## config.mk

```make
export PLATFORM = asap7
export DESIGN_NAME = vga_timing_gen_flat
export DESIGN_NICKNAME = d
export VERILOG_FILES = /design/src/rtl/vga_timing_gen_if.sv /design/src/rtl/vga_timing_gen.sv /design/src/flat_wrapper.sv
export SDC_FILE = /design/constraint.sdc
export NUM_CORES = 1
export LEC_CHECK = 0
export BUFFER_PORTS_ARGS = -buffer_cell BUFx2_ASAP7_75t_R
export CAP_MARGIN = 20
export CORE_UTILIZATION = 52
export CORNER = TC
export CTS_CLUSTER_SIZE = 24
export DETAILED_ROUTE_END_ITERATION = 8
export HOLD_SLACK_MARGIN = 10.0
export PLACE_DENSITY_LB_ADDON = 0.08
export SYNTH_ARGS = -nofsm -noshare
export SYNTH_HDL_FRONTEND = slang
export SYNTH_SLANG_ARGS = --single-unit
```

## constraint.sdc

```tcl
# times in ps, capacitances in fF
create_clock -name clk -period 320 [get_ports clk]
set_input_delay 64 -clock clk [delete_from_list [all_inputs] [get_ports clk]]
set_output_delay 64 -clock clk [all_outputs]
set_load 3 [all_outputs]
```

## src/rtl/vga_timing_gen_if.sv

```systemverilog
// vga_timing_gen_if: raster timing bundle carried from the timing generator
// to the border/sprite lookup and colour mux stages.
interface vga_timing_gen_if;
    logic       pix_tick;
    logic       hsync;
    logic       vsync;
    logic       video_on;
    logic [9:0] col;
    logic [8:0] row;
    logic       frame_start;
    modport master (output pix_tick, hsync, vsync, video_on, col, row, frame_start);
    modport slave  (input  pix_tick, hsync, vsync, video_on, col, row, frame_start);
endinterface

```

## src/rtl/vga_timing_gen.sv

```systemverilog
// vga_timing_gen: pixel-rate divider plus horizontal/vertical raster counters
// producing sync, blanking and active-area coordinates.
module vga_timing_gen #(
    parameter int CLK_DIV  = 2,
    parameter int H_ACTIVE = 640,
    parameter int H_FP     = 16,
    parameter int H_SYNC   = 96,
    parameter int H_BP     = 48,
    parameter int V_ACTIVE = 480,
    parameter int V_FP     = 10,
    parameter int V_SYNC   = 2,
    parameter int V_BP     = 33
) (
    input logic              clk,
    input logic              reset,
    vga_timing_gen_if.master vga
);
    localparam int H_TOTAL = H_ACTIVE + H_FP + H_SYNC + H_BP;
    localparam int V_TOTAL = V_ACTIVE + V_FP + V_SYNC + V_BP;
    localparam int DW = CLK_DIV > 1 ? $clog2(CLK_DIV) : 1;
    localparam logic [DW-1:0] DIV_MAX = DW'(CLK_DIV - 1);
    localparam logic [9:0] H_MAX = 10'(H_TOTAL - 1);
    localparam logic [9:0] V_MAX = 10'(V_TOTAL - 1);
    localparam logic [9:0] HA    = 10'(H_ACTIVE);
    localparam logic [9:0] HS0   = 10'(H_ACTIVE + H_FP);
    localparam logic [9:0] HS1   = 10'(H_ACTIVE + H_FP + H_SYNC);
    localparam logic [9:0] VA    = 10'(V_ACTIVE);
    localparam logic [9:0] VS0   = 10'(V_ACTIVE + V_FP);
    localparam logic [9:0] VS1   = 10'(V_ACTIVE + V_FP + V_SYNC);
    logic [DW-1:0] div_cnt, div_nxt;
    logic [9:0]    h_cnt, v_cnt, h_nxt, v_nxt;
    logic          tick, h_wrap;
    always_comb begin
        tick    = div_cnt == DIV_MAX;
        h_wrap  = tick && h_cnt == H_MAX;
        div_nxt = tick ? '0 : div_cnt + 1'b1;
        h_nxt   = !tick ? h_cnt : h_wrap ? '0 : h_cnt + 10'd1;
        v_nxt   = !h_wrap ? v_cnt : v_cnt == V_MAX ? '0 : v_cnt + 10'd1;
    end
    // Outputs decode the next counter values so they move in lockstep with the counters.
    always_ff @(posedge clk) begin
        if (reset) begin
            div_cnt         <= '0;
            h_cnt           <= H_MAX;
            v_cnt           <= V_MAX;
            vga.pix_tick    <= 1'b0;
            vga.hsync       <= 1'b1;
            vga.vsync       <= 1'b1;
            vga.video_on    <= 1'b0;
            vga.col         <= '0;
            vga.row         <= '0;
            vga.frame_start <= 1'b0;
        end else begin
            div_cnt         <= div_nxt;
            h_cnt           <= h_nxt;
            v_cnt           <= v_nxt;
            vga.pix_tick    <= tick;
            vga.hsync       <= !(h_nxt >= HS0 && h_nxt < HS1);
            vga.vsync       <= !(v_nxt >= VS0 && v_nxt < VS1);
            vga.video_on    <= h_nxt < HA && v_nxt < VA;
            vga.col         <= h_nxt < HA ? h_nxt : '0;
            vga.row         <= v_nxt < VA ? v_nxt[8:0] : '0;
            vga.frame_start <= tick && h_nxt == '0 && v_nxt == '0;
        end
    end
endmodule
```

## src/flat_wrapper.sv

```systemverilog
// flat-port wrapper written by rule: the top's interface ports become plain ports
module vga_timing_gen_flat 
#(
    parameter int CLK_DIV  = 2,
    parameter int H_ACTIVE = 640,
    parameter int H_FP     = 16,
    parameter int H_SYNC   = 96,
    parameter int H_BP     = 48,
    parameter int V_ACTIVE = 480,
    parameter int V_FP     = 10,
    parameter int V_SYNC   = 2,
    parameter int V_BP     = 33
)
  (clk, reset, vga_pix_tick, vga_hsync, vga_vsync, vga_video_on, vga_col, vga_row, vga_frame_start);
  vga_timing_gen_if vga_i ();
  input logic clk;
  input logic reset;
  output wire logic [$bits(vga_i.pix_tick)-1:0] vga_pix_tick;
  output wire logic [$bits(vga_i.hsync)-1:0] vga_hsync;
  output wire logic [$bits(vga_i.vsync)-1:0] vga_vsync;
  output wire logic [$bits(vga_i.video_on)-1:0] vga_video_on;
  output wire logic [$bits(vga_i.col)-1:0] vga_col;
  output wire logic [$bits(vga_i.row)-1:0] vga_row;
  output wire logic [$bits(vga_i.frame_start)-1:0] vga_frame_start;
  assign vga_pix_tick = vga_i.pix_tick;
  assign vga_hsync = vga_i.hsync;
  assign vga_vsync = vga_i.vsync;
  assign vga_video_on = vga_i.video_on;
  assign vga_col = vga_i.col;
  assign vga_row = vga_i.row;
  assign vga_frame_start = vga_i.frame_start;
  vga_timing_gen #(.CLK_DIV(CLK_DIV), .H_ACTIVE(H_ACTIVE), .H_FP(H_FP), .H_SYNC(H_SYNC), .H_BP(H_BP), .V_ACTIVE(V_ACTIVE), .V_FP(V_FP), .V_SYNC(V_SYNC), .V_BP(V_BP)) u_core (.clk(clk), .reset(reset), .vga(vga_i));
endmodule
```

==> results of run 1 <==
## worst min path at each step
| stage | cells past startpoint | startpoint | slack (ps) | to |
|---|---|---|---|---|
| 2_1_floorplan | 1 | u_core.h_cnt[9] | 68 | u_core.vga.col[8] |
| 3_3_place_gp | 2 | u_core.div_cnt | 75 | u_core.vga.pix_tick |
| 3_5_place_dp | 2 | u_core.div_cnt | 75 | u_core.vga.pix_tick |
| 4_1_cts | 3 | reset | 39 | u_core.h_cnt[8] |
| 5_1_grt | 3 | reset | 40 | u_core.h_cnt[8] |
| 6_report | 3 | reset | 41 | u_core.h_cnt[8] |
## sequential cells by signal, indices dropped and copies added, names as in the netlist
signal and count:
u_core.div_cnt 1, u_core.h_cnt 10, u_core.vga.frame_start 1, u_core.vga.vsync 1, u_core.vga.row 9, u_core.vga.pix_tick 1
u_core.v_cnt 10, u_core.vga.col 10, u_core.vga.video_on 1, u_core.vga.hsync 1
## tightest hold or removal path, delay by kind of cell
| family | cells | cell delay (ps) |
|---|---|---|
| buffers and inverters | 2 | 40 |
| and+or+nand+nor | 1 | 13 |
## layout make-up
class | count | share of cell area [%]
multi-input cells | 132 | 38.3
clock inverters | 1 | 0.200
inverters | 37 | 4.43
well taps | 54 | 4.31
repair buffers | 62 | 14.3
flip-flops and latches | 45 | 35.9
clock buffers | 7 | 2.52
## repair_timing
action,in CTS,in global routing
gates cloned,1,0
pin swaps,2,3
setup endpoints to repair,4,17
setup buffers,2,2
gates resized for setup,1,3
## per-layer routing
layer | part of all wire (%) | GRT usage, % | vias up
M4 | 9.0 | 2.53 | 19
M1 | - | - | 858
M7 | 0 | 0 | -
M3 | 48 | 14.6 | 104
M5 | 3.4 | 2.30 | 0
M6 | 0 | 0 | 0
M2 | 40 | 15.7 | 1063
## cell families (layout without fill, tap and decap cells)
logic type / count (synthesis) / in the layout / synth area share (%)
AO/OA/AOI/OAI: 26 / 26 / 11.1
XOR/XNOR: 11 / 11 / 6.07
buffers and inverters: 46 / 107 / 7.96
flip-flops: 45 / 45 / 44.8
AND/OR/NAND/NOR: 94 / 95 / 30.1
## per-stage QoR
step           cell area [µm²]  power, µW  instances
2_1_floorplan             29.3        276        222
3_5_place_dp              35.0        306        326
4_1_cts                   36.3        410        337
6_report                  36.5        411        338
3_3_place_gp              35.0        306        326
5_1_grt                   36.5        422        338
## cells in the final DEF (no fill, tap or decap)
cell type  instances
BUFx3             34
AO21x1            10
BUFx2             30
BUFx24             1
OR3x2              1
OA21x2             1
INVx1             37
OR5x2              1
OR4x2              2
INVx3              1
OA211x2            4
XOR2x2             5
AO221x1            1
NOR2x1            20
AND3x1            12
OAI21x1            3
BUFx6f             3
AND2x2            14
NOR3x1             1
OA31x2             1
AOI21x1            2
OA22x2             1
XNOR2x1            1
XNOR2x2            5
NAND2x1            9
AO211x2            2
OR5x1              7
AO31x2             1
OR3x1              9
DFFHQNx1          45
OR4x1              6
AND5x1             2
OR2x2              5
AND4x2             1
AND4x1             5
BUFx4f             1
## cells in the mapped netlist (all sizes together)
cell type | count | area [µm²]
DFFHQN | 45 | 13.1
INV | 37 | 1.62
NOR2 | 20 | 1.75
AND2 | 14 | 1.22
AND3 | 12 | 1.05
AO21 | 10 | 0.875
BUF | 9 | 0.714
NAND2 | 9 | 0.787
OR3 | 9 | 0.787
OR4 | 8 | 0.846
OR5 | 8 | 0.933
AND4 | 6 | 0.612
XNOR2 | 6 | 0.977
OR2 | 5 | 0.437
XOR2 | 5 | 0.802
OA211 | 4 | 0.467
OAI21 | 3 | 0.350
AND5 | 2 | 0.233
AO211 | 2 | 0.467
AOI21 | 2 | 0.233
AO221 | 1 | 0.146
AO31 | 1 | 0.233
NOR3 | 1 | 0.160
OA21 | 1 | 0.102
OA22 | 1 | 0.146
OA31 | 1 | 0.219
## where the power goes
part	internal [µW]	leakage (µW)	total, µW	switching (µW)
registers	185	0.00988	192	7.58
logic	54.0	0.0253	110	56.2
clock network	53.8	0.00127	109	54.8
total	293	0.0364	411	119
==> summary.md, run 1 <==
| Metric | Value |
|---|---|
| Sequential share of the synthesized area | between 40 and 50% |
| CORE AREA | between 50 and 60 µm² |
| CP peak stage delay | between 60 and 70 ps |
| TritonRoute pass-1 iters | 3 |
| Antenna Cells | 0 |
| Initial core utilization | between 50% and 60% |
| CTS tree | done |
| Worst path slowest cell | DFFHQNx1 |
| Classification of the worst setup path | reg -> reg |
| Final Cycle Share | around 100% |
| Crit path buf inv count | 1 |
| WL M3 | ~240 µm |
| Iteration-0 DRC Markers | 27 |
| Synth Cell Area | 29.3 µm² |
| CP top delay family | simple AND/OR/NAND/NOR gates |
| WP data required | 363 ps |
| R2r startpoint | u_core.h_cnt[2] |
| I/O Buffers | 25 |
| Total number of vias | just over 2000 |
| Overflow after GRT | 0 |
| Worst skew pair latency | ~56 ps |
| Synth Register Bits | 45 |
| FF/Latch Area | ~13 µm² |
| Syn_nets | roughly 220 |
| Die ar. | around 90 µm² |
| DR DRC count | 0 |
| R2R Setup Slk | approximately 1.6 ps |
| WL M2 | between 150 and 200 µm |
| Area of the multi-input gates | 14.0 µm² |
| Status | finished clean |
| Pwr/cell area | ~11000 nW/µm² |
| All-Layer GR Usage | under 10% |
| Worst-path maximum fanout | 7 |
| Reg2reg end | u_core.vga.frame_start |
| Final ANT Viol Nets | 0 |
| Io pins | 26 |
| CP Cell Sequence | OR4x2 > NOR3x1 > BUFx3 > OA22x2 > AND2x2 > AND5x1 > AND4x1 |
| Final wirelength | 501 µm |
| Tmin final | about 320 ps |
| Max Cap Viol | 0 |
| Max_slew headroom | 81.6% |
| Clk root buf | BUFx2 |
| RSZ-0062 raised after global routing | true |
| CTS Buf Count | 5 |
| Row Count | 27 |
| Launch point of the worst path | u_core.h_cnt[2] |
| Setup TNS | 0 ps |
| Reg2Reg Depth | 7 |
| Worst Hold Class | in -> reg |
| Maximum VDD drop | approximately 2600 µV |
| Hold Slack | just over 40 ps |
| WL M4 | roughly 45 µm |
| # H-tree levels | 2 |
| Final WS setup | 1.58 ps |
| Arrival time at the worst endpoint | approximately 360 ps |
| Number of cells on the critical path | 7 |
| Clock buffer depth | 2 |
| LEAKAGE | approximately 0.036 µW |
| # setup viols final | 0 |
| DIE WIDTH | 9.51 µm |
| Synthesized netlist cell count | between 200 and 250 |
| Final hold viol count | 0 |
| Synth unique cells | 29 |
| Area growth syn-to-layout | 24.6% |
| Clock sink count | 45 |
| YS warnings | 1 |
| Critical path launch point type | flip-flop |
| DP Wirelength | 388 µm |
| Worst Skew | approximately 5.6 ps |
| Vias in the first global route | 1932 |
| Drt via density | ~6.0 |
| Nets | approximately 290 |
| Least-Margin Pin Slew | slightly below 60 ps |
| Dpl ws | -9.66 ps |
| Avg WL per Cell | about 1.5 µm |
| Die H | 9.51 µm |
| CP Capture Type | flip-flop |
| Fill count | 300 |
| Fin. max-slew vios | 0 |
| Fmax | around 3100 MHz |
| Mean Syn Cell Area | between 0.1 and 0.15 µm² |
| Final core occ | between 60% and 70% |
| Largest net degree at the start of global routing | 15 |
| Ratio of cells with drive above 1 in the final layout | 40.1% |
| Global-route wire length before repair | just over 800 µm |
| CTS clk-pin slew, worst paths | roughly 42 ps |
| CTS Hold Bufs | 0 |
| GPL Wtd Cong | slightly above 0.5 |
| Crit path capture | u_core.vga.frame_start |
Note: power is estimated with default switching activity, not from simulation.
==> run 2: changes to the inputs <==
--- a/config.mk
+++ b/config.mk
@@ -12,7 +12,7 @@
 export CTS_CLUSTER_SIZE = 24
 export DETAILED_ROUTE_END_ITERATION = 8
 export HOLD_SLACK_MARGIN = 10.0
-export PLACE_DENSITY_LB_ADDON = 0.08
+export PLACE_DENSITY = 0.77
 export SYNTH_ARGS = -nofsm -noshare
 export SYNTH_HDL_FRONTEND = slang
 export SYNTH_SLANG_ARGS = --single-unit
==> summary.md, run 2 (synthesis results as in run 1) <==
| Metric | Value |
|---|---|
| Antenna Cells | 0 |
| LEAKAGE | between 0.03 and 0.04 µW |
| Die H | roughly 9.5 µm |
| Nets | between 200 and 300 |
| Worst Hold Class | in -> reg |
| Critical path launch point type | flip-flop |
| Area growth syn-to-layout | 23.3% |
| CTS tree | done |
| Final WS setup | -0.412 ps |
| Fin. max-slew vios | 0 |
| Arrival time at the worst endpoint | about 360 ps |
| TritonRoute pass-1 iters | 2 |
| Worst Skew | 6.76 ps |
| Global-route wire length before repair | about 790 µm |
| Least-Margin Pin Slew | between 50 and 60 ps |
| # H-tree levels | 2 |
| Die ar. | approximately 90 µm² |
| Biggest regs | u_core.h_cnt x10, u_core.v_cnt x10, u_core.vga.col x10 |
| Worst-path maximum fanout | 5 |
| Area of the multi-input gates | around 14 µm² |
| Tmin final | roughly 320 ps |
| Clock sink count | between 40 and 50 |
| CP Capture Type | flip-flop |
| GPL Wtd Cong | approximately 0.52 |
| Max Cap Viol | 0 |
| Final hold viol count | 0 |
| Max_slew headroom | between 80% and 90% |
| Clock buffer depth | 2 |
| CTS clk-pin slew, worst paths | 45 ps |
| Setup TNS | -0.412 ps |
| DR DRC count | 0 |
| Status | finished, violations left |
| Worst skew pair latency | 58 ps |
| Overflow after GRT | 0 |
| CORE AREA | 54.3 µm² |
| Failing checks | setup timing |
| # setup viols final | 1 |
| Maximum VDD drop | about 2200 µV |
| Iteration-0 DRC Markers | 28 |
| Commonest non-fill, non-tap cells in the layout | 45 x DFFHQNx1, 37 x INVx1, 37 x BUFx3 |
| Fill count | around 270 |
| Dpl ws | -7.35 ps |
| Ratio of cells with drive above 1 in the final layout | around two fifths |
| DIE WIDTH | 9.51 µm |
| FF/Latch Area | 13.1 µm² |
| Total number of vias | 2072 |
| Classification of the worst setup path | reg -> reg |
| Clk root buf | BUFx2 |
| Avg WL per Cell | between 1 and 1.5 µm |
| Initial core utilization | between 50% and 60% |
| All-Layer GR Usage | roughly 7.0% |
| Pwr/cell area | roughly 11000 nW/µm² |
| Drt via density | ~6.1 |
| Final wirelength | approximately 500 µm |
| Fmax | roughly 3100 MHz |
| CTS Hold Bufs | 0 |
| Row Count | 27 |
| Io pins | 26 |
| I/O Buffers | 25 |
| RSZ-0062 raised after global routing | true |
| WP data required | about 360 ps |
| Vias in the first global route | 1797 |
| Final Cycle Share | 100% |
| CTS Buf Count | 5 |
| DP Wirelength | about 380 µm |
| Final core occ | roughly two thirds |
| Final ANT Viol Nets | 0 |
| Largest net degree at the start of global routing | 16 |
| Commonest non-fill, non-tap cell in the layout | DFFHQNx1 |
[run 2: changes by cell type in the layout (fill, tap and decap cells not counted), sizes merged]
cell,change
BUF,-2
INV,+2
AO211,+1
OR3,-1
[run 2: worst max-delay path, cell delays in order (launching register included)]
cell	delay, ps
DFFHQNx1	61
OR4x2	55
OR3x2	45
BUFx3	25
OR4x1	37
XNOR2x2	31
AND3x1	26
AND4x1	29
[run 2: layout make-up]
type / instances / share of cell area, %
well taps: 54 / 4.36
inverters: 37 / 4.48
clock buffers: 5 / 1.01
repair buffers: 62 / 14.0
flip-flops and latches: 45 / 36.3
multi-input cells: 132 / 39.1
clock inverters: 3 / 0.727
[run 2: where the power goes]
group          leakage (µW)  total [µW]  switching, µW  internal, µW
logic                0.0249         108           55.9          52.1
clock network      0.000648        79.3           58.3          21.0
registers           0.00988         192           7.21           185
[run 2: path summary, 6_finish.rpt]
path,from,end,slack (ps),cells past startpoint
worst min register to register,u_core.div_cnt,u_core.vga.pix_tick,68,2
worst max register to register,u_core.h_cnt[2],u_core.vga.frame_start,-0.4,7
worst max-delay path,u_core.h_cnt[2],u_core.vga.frame_start,-0.4,7
worst min-delay path,reset,u_core.h_cnt[9],40,3
[run 2: per-stage QoR]
| stage | instances | instance area (µm²) | total power, µW | hold slack [ps] |
|---|---|---|---|---|
| global route | 338 | 36.1 | 389 | 38.9 |
| CTS | 336 | 35.8 | 378 | 39.7 |
| floorplan | 222 | 29.3 | 276 | 67.9 |
| global placement | 325 | 34.9 | 304 | 74.0 |
| finish | 338 | 36.1 | 379 | 39.7 |
| detailed placement | 325 | 34.9 | 304 | 75.5 |
[run 2: metal layers]
layer / wire (µm) / vias up / part of all wire, % / track usage [%]
M7: 0 / - / 0 / 0
M6: 0 / 0 / 0 / 0
M5: 16 / 0 / 3.2 / 2.83
M4: 44 / 18 / 8.8 / 2.11
M3: 236 / 110 / 47 / 13.4
M2: 203 / 1085 / 41 / 16.0
M1: - / 859 / - / -
[run 2: timing repair]
item | in CTS | in global routing
setup buffers | 3 | 1
gates cloned | 0 | 1
resized for setup | 2 | 1
setup endpoints to repair | 4 | 17
pin swaps | 1 | 0
==> run 3: changes to the inputs <==
--- a/config.mk
+++ b/config.mk
@@ -12,7 +12,8 @@
 export CTS_CLUSTER_SIZE = 24
 export DETAILED_ROUTE_END_ITERATION = 8
 export HOLD_SLACK_MARGIN = 10.0
-export PLACE_DENSITY = 0.77
+export MAX_ROUTING_LAYER = M5
+export PLACE_DENSITY_LB_ADDON = 0.15
 export SYNTH_ARGS = -nofsm -noshare
 export SYNTH_HDL_FRONTEND = slang
 export SYNTH_SLANG_ARGS = --single-unit
==> summary.md, run 3 (synthesis results as in run 1) <==
| Metric | Value |
|---|---|
| Row Count | 27 |
| Hold Slack | around 45 ps |
| Final hold viol count | 0 |
| Tmin final | approximately 330 ps |
| Hold Startpoint | reset |
| Reg2reg end | u_core.vga.video_on |
| Final WS setup | -5.50 ps |
| Final Cycle Share | 102% |
| Clk root buf | BUFx2 |
| Maximum VDD drop | approximately 2400 µV |
| R2r startpoint | u_core.h_cnt[2] |
| CTS tree | done |
| Drt via density | 6.00 |
| Worst Skew | between 6 and 7 ps |
| Fmax | 3070 MHz |
| WL M3 | roughly 260 µm |
| Fin. max-slew vios | 0 |
| Status | finished, violations left |
| Dpl cells | around 330 |
| Clock buffer depth | 2 |
| RSZ-0062 raised after global routing | true |
| Fill count | roughly 270 |
| Avg WL per Cell | ~1.5 µm |
| Reg2Reg Depth | 7 |
| CP Capture Type | flip-flop |
| DP Wirelength | roughly 380 µm |
| Commonest non-fill, non-tap cells in the layout | 45 x DFFHQNx1, 41 x BUFx3, 37 x INVx1 |
| Area growth syn-to-layout | 27.3% |
| Io pins | 26 |
| Max Cap Viol | 0 |
| CP peak stage delay | 62 ps |
| Tot Pwr | ~420 µW |
| CP Cell Sequence | OR4x2 > BUFx6f > OR5x1 > XNOR2x2 > AND3x1 > OA21x2 > OA211x2 |
| Overflow after GRT | 0 |
| Worst skew pair latency | about 57 ps |
| Area of the multi-input gates | between 10 and 15 µm² |
| LEAKAGE | around 0.038 µW |
| Global-route wire length before repair | around 850 µm |
| Finished Layout Cells | between 300 and 400 |
| Classification of the worst setup path | reg -> reg |
| Die H | between 9 and 10 µm |
| Nets | between 200 and 300 |
| Max_slew headroom | between 70% and 80% |
| CTS Hold Bufs | 0 |
| Pwr/cell area | about 11000 nW/µm² |
| Arrival time at the worst endpoint | roughly 370 ps |
| R2R Setup Slk | -6 ps |
| Critical path launch point type | flip-flop |
| Final instance area | roughly 37 µm² |
| Worst-path maximum fanout | 5 |
| FF/Latch Area | roughly 13 µm² |
| Iteration-0 DRC Markers | 36 |
| All-Layer GR Usage | 9.66% |
| Ratio of cells with drive above 1 in the final layout | roughly 43% |
| Hold EP | u_core.vga.pix_tick |
| Least-Margin Pin Slew | around 94 ps |
| Area of placed instances | about 35 µm² |
| Total number of vias | about 2100 |
| WP data required | roughly 360 ps |
| DR DRC count | 0 |
| GPL Wtd Cong | around 0.56 |
| Die ar. | between 90 and 100 µm² |
| I/O Buffers | 25 |
| TritonRoute pass-1 iters | 2 |
| Initial core utilization | 53.9% |
| Final ANT Viol Nets | 0 |
| DIE WIDTH | roughly 9.5 µm |
| Clock sink count | 45 |
| CORE AREA | about 54 µm² |
| Largest net degree at the start of global routing | 15 |
| Failing checks | setup timing |
| Worst path slowest cell | DFFHQNx1 |
| Worst Hold Class | in -> reg |
| CTS clk-pin slew, worst paths | between 40 and 50 ps |
| Biggest regs | u_core.h_cnt x10, u_core.v_cnt x10, u_core.vga.col x10 |
| Hold depth | 3 |
| Final core occ | 68.6% |
| WL M2 | between 200 and 250 µm |
| WL M4 | approximately 46 µm |
| Antenna Cells | 0 |
| # H-tree levels | 2 |
| # setup viols final | 4 |
| Final wirelength | approximately 520 µm |
| Commonest non-fill, non-tap cell in the layout | DFFHQNx1 |
| Vias in the first global route | between 1500 and 2000 |
| CTS Buf Count | 5 |
-- run 3: cell types whose count changed in the layout (fill, tap and decap cells not counted), sizes merged --
cell   before  now
BUF        67   76
INV        40   38
AO211       3    2
OA21        1    2
-- run 3: critical path: cells and delay by family (launching register included) --
family	cells	cell delay, ps
buffers and inverters	1	22
flip-flops	1	62
AND/OR/NAND/NOR	3	128
XOR/XNOR	1	37
AO/OA/AOI/OAI	2	62
-- run 3: timing repair --
| action | CTS | global route |
|---|---|---|
| pin swaps | 3 | 4 |
| gates resized for setup | 2 | 7 |
| gates cloned | 1 | 0 |
| setup buffers | 4 | 4 |
| hold endpoints to repair | 0 | 0 |
| endpoints found under the setup margin | 9 | 18 |
-- run 3: layer usage --
metal	GRT usage (%)	part of all wire, %
M6	-	0
M7	-	0
M2	15.8	39
M3	15.4	49
M5	2.21	3.1
M4	2.62	8.8
-- run 3: final cells by class --
type                       count  share of cell area [%]
multi-input combinational    132                    37.9
timing repair buffer          69                    15.7
clock buffer                   7                    2.46
clock inverter                 1                   0.196
sequential                    45                    35.2
tap                           54                    4.22
inverter                      37                    4.34
-- run 3: stage by stage --
step,setup TNS (ps),setup slack (ps)
finish,-13.2,-5.50
global placement,-9.13,-2.56
detailed placement,-25.9,-5.27
global route,-45.0,-9.55
CTS,-1.10,-1.10
floorplan,-64.5,-22.5
-- run 3: worst max path at each step --
stage | cells after the start | start | endpoint
final | 7 | u_core.h_cnt[2] | u_core.vga.video_on
after global routing | 7 | u_core.h_cnt[2] | u_core.vga.video_on
after CTS | 8 | u_core.h_cnt[2] | u_core.vga.frame_start
after detailed placement | 7 | u_core.h_cnt[2] | u_core.vga.col[1]
after global placement | 7 | u_core.h_cnt[2] | u_core.vga.video_on
after floorplan | 7 | u_core.div_cnt | u_core.vga.frame_start
-- run 3: where the power goes --
part	total (µW)	leakage [µW]	switching, µW	internal, µW
clock network	109	0.00127	55.4	53.8
logic	115	0.0267	58.1	56.9
registers	192	0.00988	7.46	185
